**src/rtl/dram_request_arbiter.sv**
```systemverilog
// ---------------------------------------------------------------------------
// dram_request_arbiter
//
// Shares the single UberDDR3 request port among three requesters: audio
// sample reads, video frame-buffer writes and video frame-buffer reads.
// A new grant decision is made every clock cycle. Audio normally wins.
// The two video requesters alternate round-robin. A per-requester wait
// counter lets a video requester that has waited too long preempt audio.
// A credit counter limits how many requests can be in flight at the
// controller.
//
// The grant path is purely combinational, so a valid request can reach
// memrequest_en in the same cycle.
//
// Parameters:
//   STARVE_LIMIT    cycles a valid video requester may wait before it
//                   preempts audio
//   MAX_OUTSTANDING maximum number of issued but uncompleted requests
//   OUT_W           width of the outstanding counter
//
// Ports:
//   clk_dram_ctrl, rst_dram_ctrl   controller clock, async active-high reset
//   enable                         low blocks every grant
//   aud_rd_*                       audio read request (valid/ready/addr)
//   vid_wr_*                       video write request (valid/ready/addr/data)
//   vid_rd_*                       video read request (valid/ready/addr)
//   memrequest_*                   request port towards the DDR3 controller
//   last_grant                     registered: 0 none, 1 aud, 2 vid_wr, 3 vid_rd
//   outstanding                    number of requests currently in flight
// ---------------------------------------------------------------------------
module dram_request_arbiter #(
    parameter int STARVE_LIMIT    = 16,
    parameter int MAX_OUTSTANDING = 32,
    parameter int OUT_W           = 6
) (
    input  logic              clk_dram_ctrl,
    input  logic              rst_dram_ctrl,
    input  logic              enable,

    input  logic              aud_rd_valid,
    output logic              aud_rd_ready,
    input  logic [23:0]       aud_rd_addr,

    input  logic              vid_wr_valid,
    output logic              vid_wr_ready,
    input  logic [23:0]       vid_wr_addr,
    input  logic [127:0]      vid_wr_data,

    input  logic              vid_rd_valid,
    output logic              vid_rd_ready,
    input  logic [23:0]       vid_rd_addr,

    output logic [23:0]       memrequest_addr,
    output logic              memrequest_en,
    output logic [127:0]      memrequest_write_data,
    output logic              memrequest_write_enable,
    input  logic              memrequest_busy,
    input  logic              memrequest_complete,

    output logic [1:0]        last_grant,
    output logic [OUT_W-1:0]  outstanding
);

    localparam int WAIT_W = $clog2(STARVE_LIMIT + 1);

    typedef enum logic [1:0] {
        GNT_NONE = 2'd0,
        GNT_AUD  = 2'd1,
        GNT_WR   = 2'd2,
        GNT_RD   = 2'd3
    } grant_t;

    // rr_ptr = 0 favours vid_wr, 1 favours vid_rd
    logic              rr_ptr;
    logic [WAIT_W-1:0] wait_wr;
    logic [WAIT_W-1:0] wait_rd;

    logic   can_issue;
    logic   starved_wr;
    logic   starved_rd;
    logic   video_grant;
    logic   any_grant;
    grant_t grant;

    // A starved requester only counts while it is still asking; a counter
    // left at the limit by a request that just dropped must not win.
    assign can_issue  = enable && !memrequest_busy &&
                        (outstanding < OUT_W'(MAX_OUTSTANDING));
    assign starved_wr = vid_wr_valid && (wait_wr == WAIT_W'(STARVE_LIMIT));
    assign starved_rd = vid_rd_valid && (wait_rd == WAIT_W'(STARVE_LIMIT));

    // Grant selection. Reset is folded in so nothing is handed out while
    // the block is held in reset, even with valids already asserted.
    always_comb begin
        grant = GNT_NONE;
        if (can_issue && !rst_dram_ctrl) begin
            if (starved_wr && starved_rd) begin
                grant = rr_ptr ? GNT_RD : GNT_WR;
            end else if (starved_wr) begin
                grant = GNT_WR;
            end else if (starved_rd) begin
                grant = GNT_RD;
            end else if (aud_rd_valid) begin
                grant = GNT_AUD;
            end else if (vid_wr_valid && vid_rd_valid) begin
                grant = rr_ptr ? GNT_RD : GNT_WR;
            end else if (vid_wr_valid) begin
                grant = GNT_WR;
            end else if (vid_rd_valid) begin
                grant = GNT_RD;
            end
        end
    end

    assign any_grant   = (grant != GNT_NONE);
    assign video_grant = (grant == GNT_WR) || (grant == GNT_RD);

    // Request port mux: address and data are zeroed on idle cycles so the
    // controller never sees stale values alongside a low strobe.
    always_comb begin
        aud_rd_ready            = 1'b0;
        vid_wr_ready            = 1'b0;
        vid_rd_ready            = 1'b0;
        memrequest_en           = any_grant;
        memrequest_addr         = 24'd0;
        memrequest_write_data   = 128'd0;
        memrequest_write_enable = 1'b0;
        case (grant)
            GNT_AUD: begin
                aud_rd_ready    = 1'b1;
                memrequest_addr = aud_rd_addr;
            end
            GNT_WR: begin
                vid_wr_ready            = 1'b1;
                memrequest_addr         = vid_wr_addr;
                memrequest_write_data   = vid_wr_data;
                memrequest_write_enable = 1'b1;
            end
            GNT_RD: begin
                vid_rd_ready    = 1'b1;
                memrequest_addr = vid_rd_addr;
            end
            default: begin
            end
        endcase
    end

    // Arbitration state. The round-robin pointer moves to the video
    // requester that was not just served, so a lone requester granted while
    // its partner was idle hands the next turn to the partner.
    always_ff @(posedge clk_dram_ctrl or posedge rst_dram_ctrl) begin
        if (rst_dram_ctrl) begin
            rr_ptr     <= 1'b0;
            wait_wr    <= '0;
            wait_rd    <= '0;
            last_grant <= 2'd0;
        end else begin
            if (video_grant) begin
                rr_ptr <= (grant == GNT_WR);
            end

            if (!vid_wr_valid || grant == GNT_WR) begin
                wait_wr <= '0;
            end else if (wait_wr != WAIT_W'(STARVE_LIMIT)) begin
                wait_wr <= wait_wr + WAIT_W'(1);
            end

            if (!vid_rd_valid || grant == GNT_RD) begin
                wait_rd <= '0;
            end else if (wait_rd != WAIT_W'(STARVE_LIMIT)) begin
                wait_rd <= wait_rd + WAIT_W'(1);
            end

            if (any_grant) begin
                last_grant <= grant;
            end
        end
    end

    // In-flight credit counter. A completion with nothing outstanding is
    // treated as spurious and dropped rather than wrapping the count.
    always_ff @(posedge clk_dram_ctrl or posedge rst_dram_ctrl) begin
        if (rst_dram_ctrl) begin
            outstanding <= '0;
        end else begin
            case ({any_grant, memrequest_complete})
                2'b10: outstanding <= outstanding + OUT_W'(1);
                2'b01: begin
                    if (outstanding != '0) begin
                        outstanding <= outstanding - OUT_W'(1);
                    end
                end
                default: begin
                end
            endcase
        end
    end

endmodule

```
**config.mk**
```make
export PLATFORM = ihp-sg13g2
export DESIGN_NAME = dram_request_arbiter
export DESIGN_NICKNAME = d
export VERILOG_FILES = /design/src/rtl/dram_request_arbiter.sv
export SDC_FILE = /design/constraint.sdc
export NUM_CORES = 1
export LEC_CHECK = 0
export BUFFER_PORTS_ARGS = -buffer_cell sg13g2_buf_2
export CAP_MARGIN = 30
export CORE_MARGIN = 22
export CORE_UTILIZATION = 35
export DETAILED_ROUTE_END_ITERATION = 10
export PLACE_DENSITY_LB_ADDON = 0.1
export SLEW_MARGIN = 0
export SYNTH_ARGS = -nofsm -noshare
export SYNTH_HDL_FRONTEND = slang
export SYNTH_SLANG_ARGS = --single-unit
```
**constraint.sdc**
```tcl
create_clock -name clk_dram_ctrl -period 1.7 [get_ports clk_dram_ctrl]
set_input_delay 0.085 -clock clk_dram_ctrl [delete_from_list [all_inputs] [get_ports clk_dram_ctrl]]
set_output_delay 0.085 -clock clk_dram_ctrl [all_outputs]
set_load 0.005 [all_outputs]
```
Word level (Yosys, flattened, before mapping)
Index checks and enable logic that the tools add are counted.
{"block": "classes", "n_addsub": 4, "mul": 0, "n_div": 0, "n_lt_le_gt_ge": 1, "n_eq_ne": 10, "n_shift": 0, "n_mux": 20, "n_bitwise": 0, "reduce_logical": 20}
{"op": "$mux W128", "n": 1}
{"op": "$pmux W24 S3", "n": 1}
{"op": "$mux W5", "n": 4}
{"op": "$mux W2", "n": 8}
{"op": "$pmux W6 S2", "n": 1}
{"op": "$add A5 B1 Y5 const B", "n": 2}
{"op": "$eq A5 B5 Y1 const B", "n": 2}
{"op": "$ne A5 B5 Y1 const B", "n": 2}
{"op": "$reduce_bool A2 Y1", "n": 4}
{"op": "$logic_and A1 B1 Y1", "n": 7}
{"op": "$add A6 B1 Y6 const B", "n": 1}
{"op": "$eq A2 B2 Y1 const B", "n": 3}
{"op": "$lt A6 B6 Y1 const B", "n": 1}
{"op": "$mux W6", "n": 1}
{"op": "$reduce_bool A6 Y1", "n": 1}
{"op": "$sub A6 B1 Y6 const B", "n": 1}
{"op": "$eq A2 B1 Y1 const B", "n": 2}
{"op": "$logic_not A1 Y1", "n": 4}
{"op": "$mux W1", "n": 4}
{"op": "$logic_or A1 B1 Y1", "n": 3}
{"op": "$ne A2 B2 Y1 const B", "n": 1}
{"op": "$reduce_and A2 Y1", "n": 1}
{"block": "totals", "ff_bits": 19, "latchBits": 0, "mem_bits_rw": 0, "rom_bits": 0, "output_inout_bits": 165, "wordCells": 60, "memories": 0}

Logic depth before layout (Yosys ltp)
Gate-level depths: netlist (run 1).
{"block": "logic_depth", "ltp_word": 12, "mapped_depth": 8, "depth_no_buf": 7}

Least setup slack after synthesis (run 1)
OpenSTA, ideal clock, no wires.
{"block": "synth_timing", "kind": "register -> register", "start": "reg wait_rd[0]", "end": "reg wait_rd[1]", "setup_ns": 0.127, "arrival_time_ns": 1.110, "required_time_ns": 1.573, "setup_slack_ns": 0.463, "path_stages_with_launch": 9, "n_path_buf": 2, "path_cell_list": "dfrbpq_1 -> nand2b_1 -> nor4_2 -> a22oi_1 -> nand2b_1 -> buf_8 -> buf_16 -> o21ai_1 -> nor2_1"}
{"block": "synth_via", "elab_chain_cells": 9, "word_cells_on_any_way": 14}
{"element": "from (decl)", "line_no": "76", "source": "logic [WAIT_W-1:0] wait_rd;"}
{"element": "from (signal assigned)", "line_no": "171", "source": "wait_rd <= wait_rd + WAIT_W'(1);"}
{"element": "$eq A5 B5 Y1", "line_no": "90", "source": "assign starved_rd = vid_rd_valid && (wait_rd == WAIT_W'(STARVE_LIMIT));"}
{"element": "$logic_and A1 B1 Y1", "line_no": "90"}
{"element": "$mux W2", "line_no": "101", "source": "end else if (starved_rd) begin"}
{"element": "$mux W2", "line_no": "99", "source": "end else if (starved_wr) begin"}
{"element": "$mux W2", "line_no": "97", "source": "if (starved_wr && starved_rd) begin"}
{"element": "$mux W2", "line_no": "96", "source": "if (can_issue && !rst_dram_ctrl) begin"}
{"element": "$eq A2 B2 Y1", "line_no": "168", "source": "if (!vid_rd_valid || grant == GNT_RD) begin"}
{"element": "$logic_or A1 B1 Y1", "line_no": "168"}
{"element": "$mux W5 / $reduce_bool A2 Y1 (equally long branches)"}
Several ways; a longest one is shown, not always the timed one. The select of a mux whose other input is x is not followed.
A chain may end at the register's enable or synchronous reset.

Final worst setup path (run 1)
{"block": "layout_timing", "start": "reg wait_rd[3]", "end": "out memrequest_write_data[86]"}
{"block": "layout_via", "elab_chain_cells": 8, "word_cells_on_any_way": 9}
{"element": "$eq A5 B5 Y1 (*)", "line_no": "90"}
{"element": "$logic_and A1 B1 Y1 (*)", "line_no": "90"}
{"element": "$mux W2", "line_no": "101"}
{"element": "$mux W2", "line_no": "99"}
{"element": "$mux W2 (*)", "line_no": "97"}
{"element": "$mux W2 (*)", "line_no": "96"}
{"element": "$eq A2 B2 Y1 (*)", "line_no": "128", "source": "case (grant)"}
{"element": "$mux W128 (*)", "line_no": "128"}
{"element": "to (decl)", "line_no": "55", "source": "output logic [127:0] memrequest_write_data,"}
Every way passes the cells marked *; elsewhere a longest branch is shown, timed or not.

==> results by group, run 1 <==
Global routing
  – Global-route usage over all layers: 12.7%
  – Grt peak-use layer: Metal2
  – Metal3 Use GR: 19.6%
  – Initial antenna violation count: 0
  – Metal4 Use GR: 0.873%
  – Pin count of the biggest net entering global routing: 9
  – First-pass GRT wire length: 32200 um
  – Grt ovf: 0
  – GR Util Metal2: 31.7%
  – Vias in the first global route: 3598

Clock tree
  – Clock sink count: 19
  – Register clock-pin slew on the reported worst setup and hold paths: 0.04 ns
  – Worst skew pair latency: 0.19 ns
  – Clock Tree Root: buf_4
  – Num CTS Buffers: 5
  – CTS HTree Levels: 2
  – Clock Tree Buf Depth: 2
  – TritonCTS clock tree: built
  – # hold bufs at CTS: 0

Yosys
  – Synth Flop Type: dfrbpq_1
  – Post-Syn Area: 4440 um2
  – Most frequent cell after synthesis: and2_1
  – Register area share after synthesis: 21.0%
  – Synth Register Bits: 19
  – Top cells by area, synth: and2_1, dfrbpq_1, mux2_1
  – Yosys top cell area share: 31.0%
  – YS warnings: 1
  – Cell taking the most area after synthesis: and2_1
  – Top cells by count, synth: and2_1, a21o_1, mux2_1
  – Synth Net Count: 544
  – Syn Area/Cell: 13.2 um2
  – Mapped Cells: 336
  – Post-synthesis cell type count: 30

Floorplan
  – Top Ports: 373
  – # rows: 29
  – Die W: 157 um
  – Initial Utilization: 36.1%
  – Core Region: 12300 um2
  – Die Y: 157 um
  – # Taps: 0
  – Die ar.: 24500 um2

STA
  – Final worst slack: 0.0978 ns
  – Tmin final: 1.60 ns
  – Worst-margin pin slew: 0.254 ns
  – Fmax: 624 MHz
  – Hold Fails Final Rpt: 0
  – Final hold slack: 0.141 ns
  – Max-fanout violation count: 0
  – Final Cycle Share: 94.2%
  – Final setup viols: 0
  – Final Skew: 0.00689 ns
  – RSZ-0062 raised after global routing: no
  – Slew HR: 89.9%
  – Fin. max-slew vios: 0
  – Setup_tns: 0 ns

Flow run
  – Max-cap viol count: 0

Setup path
  – Critical path cell sequence: nand2b_1 -> nor4_2 -> nand3b_1 -> and4_2 -> buf_8 -> buf_8 -> buf_4 -> and2_1 -> buf_2
  – Most used cell, CP: buf_8
  – WP data arrival: 1.52 ns
  – Setup crit end: memrequest_write_data[86]
  – Slowest stage delay, CP: 0.21 ns
  – Crit Reg-Reg Endpoint: wait_rd[3]
  – Cell family with most CP delay: simple AND/OR/NAND/NOR gates
  – Crit path kind: flip-flop to primary output
  – Crit path max fanout: 8
  – Flop2flop setup slack: 0.32 ns
  – Worst Path Buf+Inv: 4
  – Critical Path End Type: primary output
  – Worst reg2reg path depth: 7
  – Required @ worst endpoint: 1.62 ns
  – Crit. Startpoint: wait_rd[3]
  – Highest-delay cell along the critical path: and4_2
  – WP depth: 9
  – Critical R2R Launch: wait_rd[3]
  – Startpoint class of the critical path: flip-flop

Cells and area
  – Share of cells above drive strength 1: 55.5%
  – Antenna Cells: 0
  – Final core utilization: 64.9%
  – Final #Nets: 948
  – Synthesis-to-finish area growth: 79.9%

Routing
  – DRT Wirelength: 24600 um
  – Post-DRT Antenna Nets: 0
  – First-pass detailed-route iteration total: 4
  – Iteration-0 DRC Markers: 202
  – Residual DRC: 0
  – Vias: 3759
  – Via/cell ratio: 5.09
  – Routed WL per cell: 33.3 um

Pwr
  – Sequential Power Share: 54.6%
  – Internal: 1.11 mW
  – Pwr/cell area: 180 nW/um2
  – LEAKAGE: 331 nW
  – Worst VDD drop: 7.15 mV
  – Gate power share: 30.8%
  – Clock share of power: 14.6%
  – Switch Pwr: 0.331 mW
  – Sw frac: 23.0%

Run status
  – Outcome: finished clean

Worst hold path
  – Worst hold path type: input pin to flip-flop

Placed design
  – I/O Buffers: 372
  – Half-perimeter wire length after placement: 22600 um
  – Pre-CTS setup slack: 0.120 ns
  – RD Place Congestion: 0.740
per-stage QoR:
step	instances	instance area (um2)	total power, mW
detailed placement	726	7780	1.23
global placement	726	7780	1.22
finish	739	7990	1.44
CTS	736	7910	1.44
floorplan	336	4440	0.960
global route	739	7990	1.51
placed cells by master, fill, tap and decap left out, types with 8 or more instances in the layout:
cell type,instances
buf_4,10
buf_1,23
inv_1,8
nand2_1,8
nor2_1,15
dfrbpq_1,17
buf_2,385
mux2_1,25
and2_1,152
a21o_1,27
nand2b_1,8
buf_8,9
xor2_1,8
power groups by stage:
stage | Clock [mW] | Sequential (mW) | Combinational (mW)
floorplan | 0 | 0.777 | 0.184
global placement | 0 | 0.789 | 0.431
detailed placement | 0 | 0.787 | 0.445
CTS | 0.214 | 0.786 | 0.443
global route | 0.233 | 0.798 | 0.481
finish | 0.211 | 0.787 | 0.443
registers in the layout, indices dropped and copies added, names as in the netlist:
| register | count |
|---|---|
| rr_ptr | 1 |
| wait_wr | 5 |
| outstanding | 6 |
| last_grant | 2 |
| wait_rd | 5 |
worst min-delay path, cell delays in order:
cell     delay, ns
buf_2         0.07
nand3_1       0.04
nand2_1       0.05
nand2_1       0.03
how the worst min path moves through the flow:
stage | start | end | slack (ns) | cells past startpoint
after floorplan | vid_wr_valid | wait_wr[0] | 0.22 | 2
after global placement | last_grant[0] | last_grant[0] | 0.29 | 2
after detailed placement | last_grant[0] | last_grant[0] | 0.29 | 2
after CTS | memrequest_complete | outstanding[5] | 0.13 | 4
after global routing | memrequest_complete | outstanding[5] | 0.14 | 4
final | memrequest_complete | outstanding[5] | 0.14 | 4
cell families (layout without fill, tap and decap cells):
kind of cell | Yosys count | after routing | share of synthesized area [%]
flops | 19 | 19 | 21.0
simple gates | 213 | 213 | 43.6
mux | 25 | 25 | 10.2
buf+inv | 32 | 435 | 11.8
compound gates | 36 | 36 | 9.84
xor+xnor | 11 | 11 | 3.59
layer usage:
layer	wire length, um	share of wire, %	vias up
Metal5	6	0.024	-
Metal4	1310	5.3	2
Metal3	10900	44	142
Metal2	12400	50	1711
Metal1	-	-	1904
cell type report:
| type | instances | area [um2] |
|---|---|---|
| clock buffers | 5 | 72.6 |
| clock inverters | 1 | 5.44 |
| fillers | 706 | 4320 |
| inverters | 7 | 38.1 |
| multi-input cells | 285 | 2990 |
| flip-flops and latches | 19 | 934 |
| repair buffers | 422 | 3940 |
repair_timing:
item,in CTS,in global routing
gates resized for setup,2,14
endpoints found under the setup margin,120,122
setup buffers,4,3
pin swaps,0,4
Note: power is estimated with default switching activity, not from simulation.
==> run 2, diff against run 1 <==
--- a/config.mk
+++ b/config.mk
@@ -10,6 +10,7 @@
 export CORE_MARGIN = 22
 export CORE_UTILIZATION = 35
 export DETAILED_ROUTE_END_ITERATION = 10
+export MAX_ROUTING_LAYER = Metal4
 export PLACE_DENSITY_LB_ADDON = 0.1
 export SLEW_MARGIN = 0
 export SYNTH_ARGS = -nofsm -noshare
==> run 2 against run 1 <==
Net effect:
- register-to-register slack is essentially flat
- via count shrank 0.19%
- largest power group unchanged
- clock skew is essentially flat
- critical endpoint unchanged
==> results by group, run 2 (synthesis gave the netlist of run 1 again) <==
Run status
  – Outcome: finished clean

Floorplan
  – Initial Utilization: 36.1%
  – Die ar.: 24500 um2
  – Top Ports: 373
  – # Taps: 0
  – # rows: 29
  – Core Region: 12300 um2
  – Die W: 157 um
  – Die Y: 157 um

Setup path
  – Critical path cell sequence: nand2b_1 -> nor4_2 -> nand3b_1 -> and4_2 -> buf_8 -> buf_8 -> buf_4 -> and2_1 -> buf_2
  – Crit path max fanout: 8
  – Cell family with most CP delay: simple AND/OR/NAND/NOR gates
  – Slowest stage delay, CP: 0.21 ns
  – Required @ worst endpoint: 1.62 ns
  – Highest-delay cell along the critical path: and4_2
  – Critical Path End Type: primary output
  – WP data arrival: 1.51 ns
  – Startpoint class of the critical path: flip-flop
  – Crit path kind: flip-flop to primary output
  – Most used cell, CP: buf_8
  – Worst Path Buf+Inv: 4

Placed design
  – Placed cell areas: 7780 um2
  – Half-perimeter wire length after placement: 22600 um
  – RD Place Congestion: 0.945
  – Placed cell count: 726
  – I/O Buffers: 372

Global routing
  – Vias in the first global route: 3627
  – Global-route usage over all layers: 17.6%
  – Grt ovf: 0
  – First-pass GRT wire length: 32200 um
  – GR Util Metal2: 31.7%
  – Metal4 Use GR: 0.968%
  – Pin count of the biggest net entering global routing: 9
  – Initial antenna violation count: 0
  – Grt peak-use layer: Metal2
  – Metal3 Use GR: 19.6%

Pwr
  – Pwr/cell area: 180 nW/um2
  – LEAKAGE: 331 nW
  – Total power: 1.44 mW
  – Worst VDD drop: 7.15 mV

Routing
  – First-pass detailed-route iteration total: 4
  – Residual DRC: 0
  – Via/cell ratio: 5.08
  – Routed WL per cell: 33.3 um
  – DRT Wirelength: 24600 um
  – Iteration-0 DRC Markers: 212
  – Post-DRT Antenna Nets: 0
  – Vias: 3752

STA
  – RSZ-0062 raised after global routing: no
  – Fin. max-slew vios: 0
  – Fmax: 626 MHz
  – Worst-margin pin slew: 0.255 ns
  – Hold Fails Final Rpt: 0
  – Final setup viols: 0
  – Final Skew: 0.00652 ns
  – Final Cycle Share: 93.9%
  – Setup_tns: 0 ns
  – Tmin final: 1.60 ns
  – Final hold slack: 0.142 ns
  – Slew HR: 89.8%
  – Max-fanout violation count: 0

Cells and area
  – Final #Nets: 948
  – Synthesis-to-finish area growth: 79.9%
  – Largest register FFs: 6
  – Finished Layout Cells: 739
  – Most common cell after layout, fill and taps aside: buf_2
  – Most frequent cells in the layout: buf_2, and2_1, a21o_1
  – Biggest regs: outstanding x6, wait_rd x5, wait_wr x5
  – Share of cells above drive strength 1: 55.5%
  – Antenna Cells: 0
  – Design area: 7990 um2
  – Reg with most FFs: outstanding

Clock tree
  – Clock sink count: 19
  – Worst skew pair latency: 0.19 ns
  – Register clock-pin slew on the reported worst setup and hold paths: 0.04 ns
  – Num CTS Buffers: 5
  – TritonCTS clock tree: built
  – # hold bufs at CTS: 0
  – CTS HTree Levels: 2
  – Clock Tree Buf Depth: 2
  – Clock Tree Root: buf_4

Worst hold path
  – Worst hold path type: input pin to flip-flop

Flow run
  – Max-cap viol count: 0
run 2: timing repair:
| item | in CTS | in global routing |
|---|---|---|
| pin swaps | 0 | 4 |
| setup endpoints to repair | 120 | 122 |
| gates resized for setup | 2 | 14 |
| setup buffers | 4 | 3 |
run 2: power breakdown:
part	total, mW	switching, mW	internal [mW]
Clock	0.210	0.100	0.110
Combinational	0.443	0.158	0.285
Sequential	0.787	0.0720	0.715
run 2: final timing paths:
path / start / to / slack, ns / cells after the start
worst max-delay path: wait_rd[3] / memrequest_write_data[86] / 0.10 / 9
worst min-delay path: memrequest_complete / outstanding[5] / 0.14 / 4
worst max register to register: wait_rd[3] / wait_rd[3] / 0.32 / 7
worst min register to register: wait_wr[0] / wait_wr[0] / 0.30 / 1
max in group asynchronous: rst_dram_ctrl / wait_rd[3] / 1.18 / 3
min in group asynchronous: rst_dram_ctrl / wait_wr[0] / 0.24 / 2
run 2: metrics by stage:
stage          utilization, %  setup WS (ns)
2_1_floorplan               -          0.463
5_1_grt                  64.9       0.000336
4_1_cts                  64.2         0.0183
3_3_place_gp             63.2          0.188
6_report                 64.9          0.104
3_5_place_dp             63.2          0.120
run 2: tightest hold or removal path, cell delays in order:
cell     delay [ns]
buf_2          0.07
nand3_1        0.04
nand2_1        0.05
nand2_1        0.03
run 2: layout make-up:
cell class / count / area, um2
flip-flops and latches: 19 / 934
fillers: 706 / 4320
inverters: 7 / 38.1
repair buffers: 422 / 3940
multi-input cells: 285 / 2990
clock buffers: 5 / 72.6
clock inverters: 1 / 5.44
run 2: per-layer routing:
| layer | vias to the layer above | wire, um |
|---|---|---|
| Metal2 | 1718 | 12400 |
| Metal4 | 0 | 1290 |
| Metal5 | - | 0 |
| Metal1 | 1903 | - |
| Metal3 | 131 | 10900 |
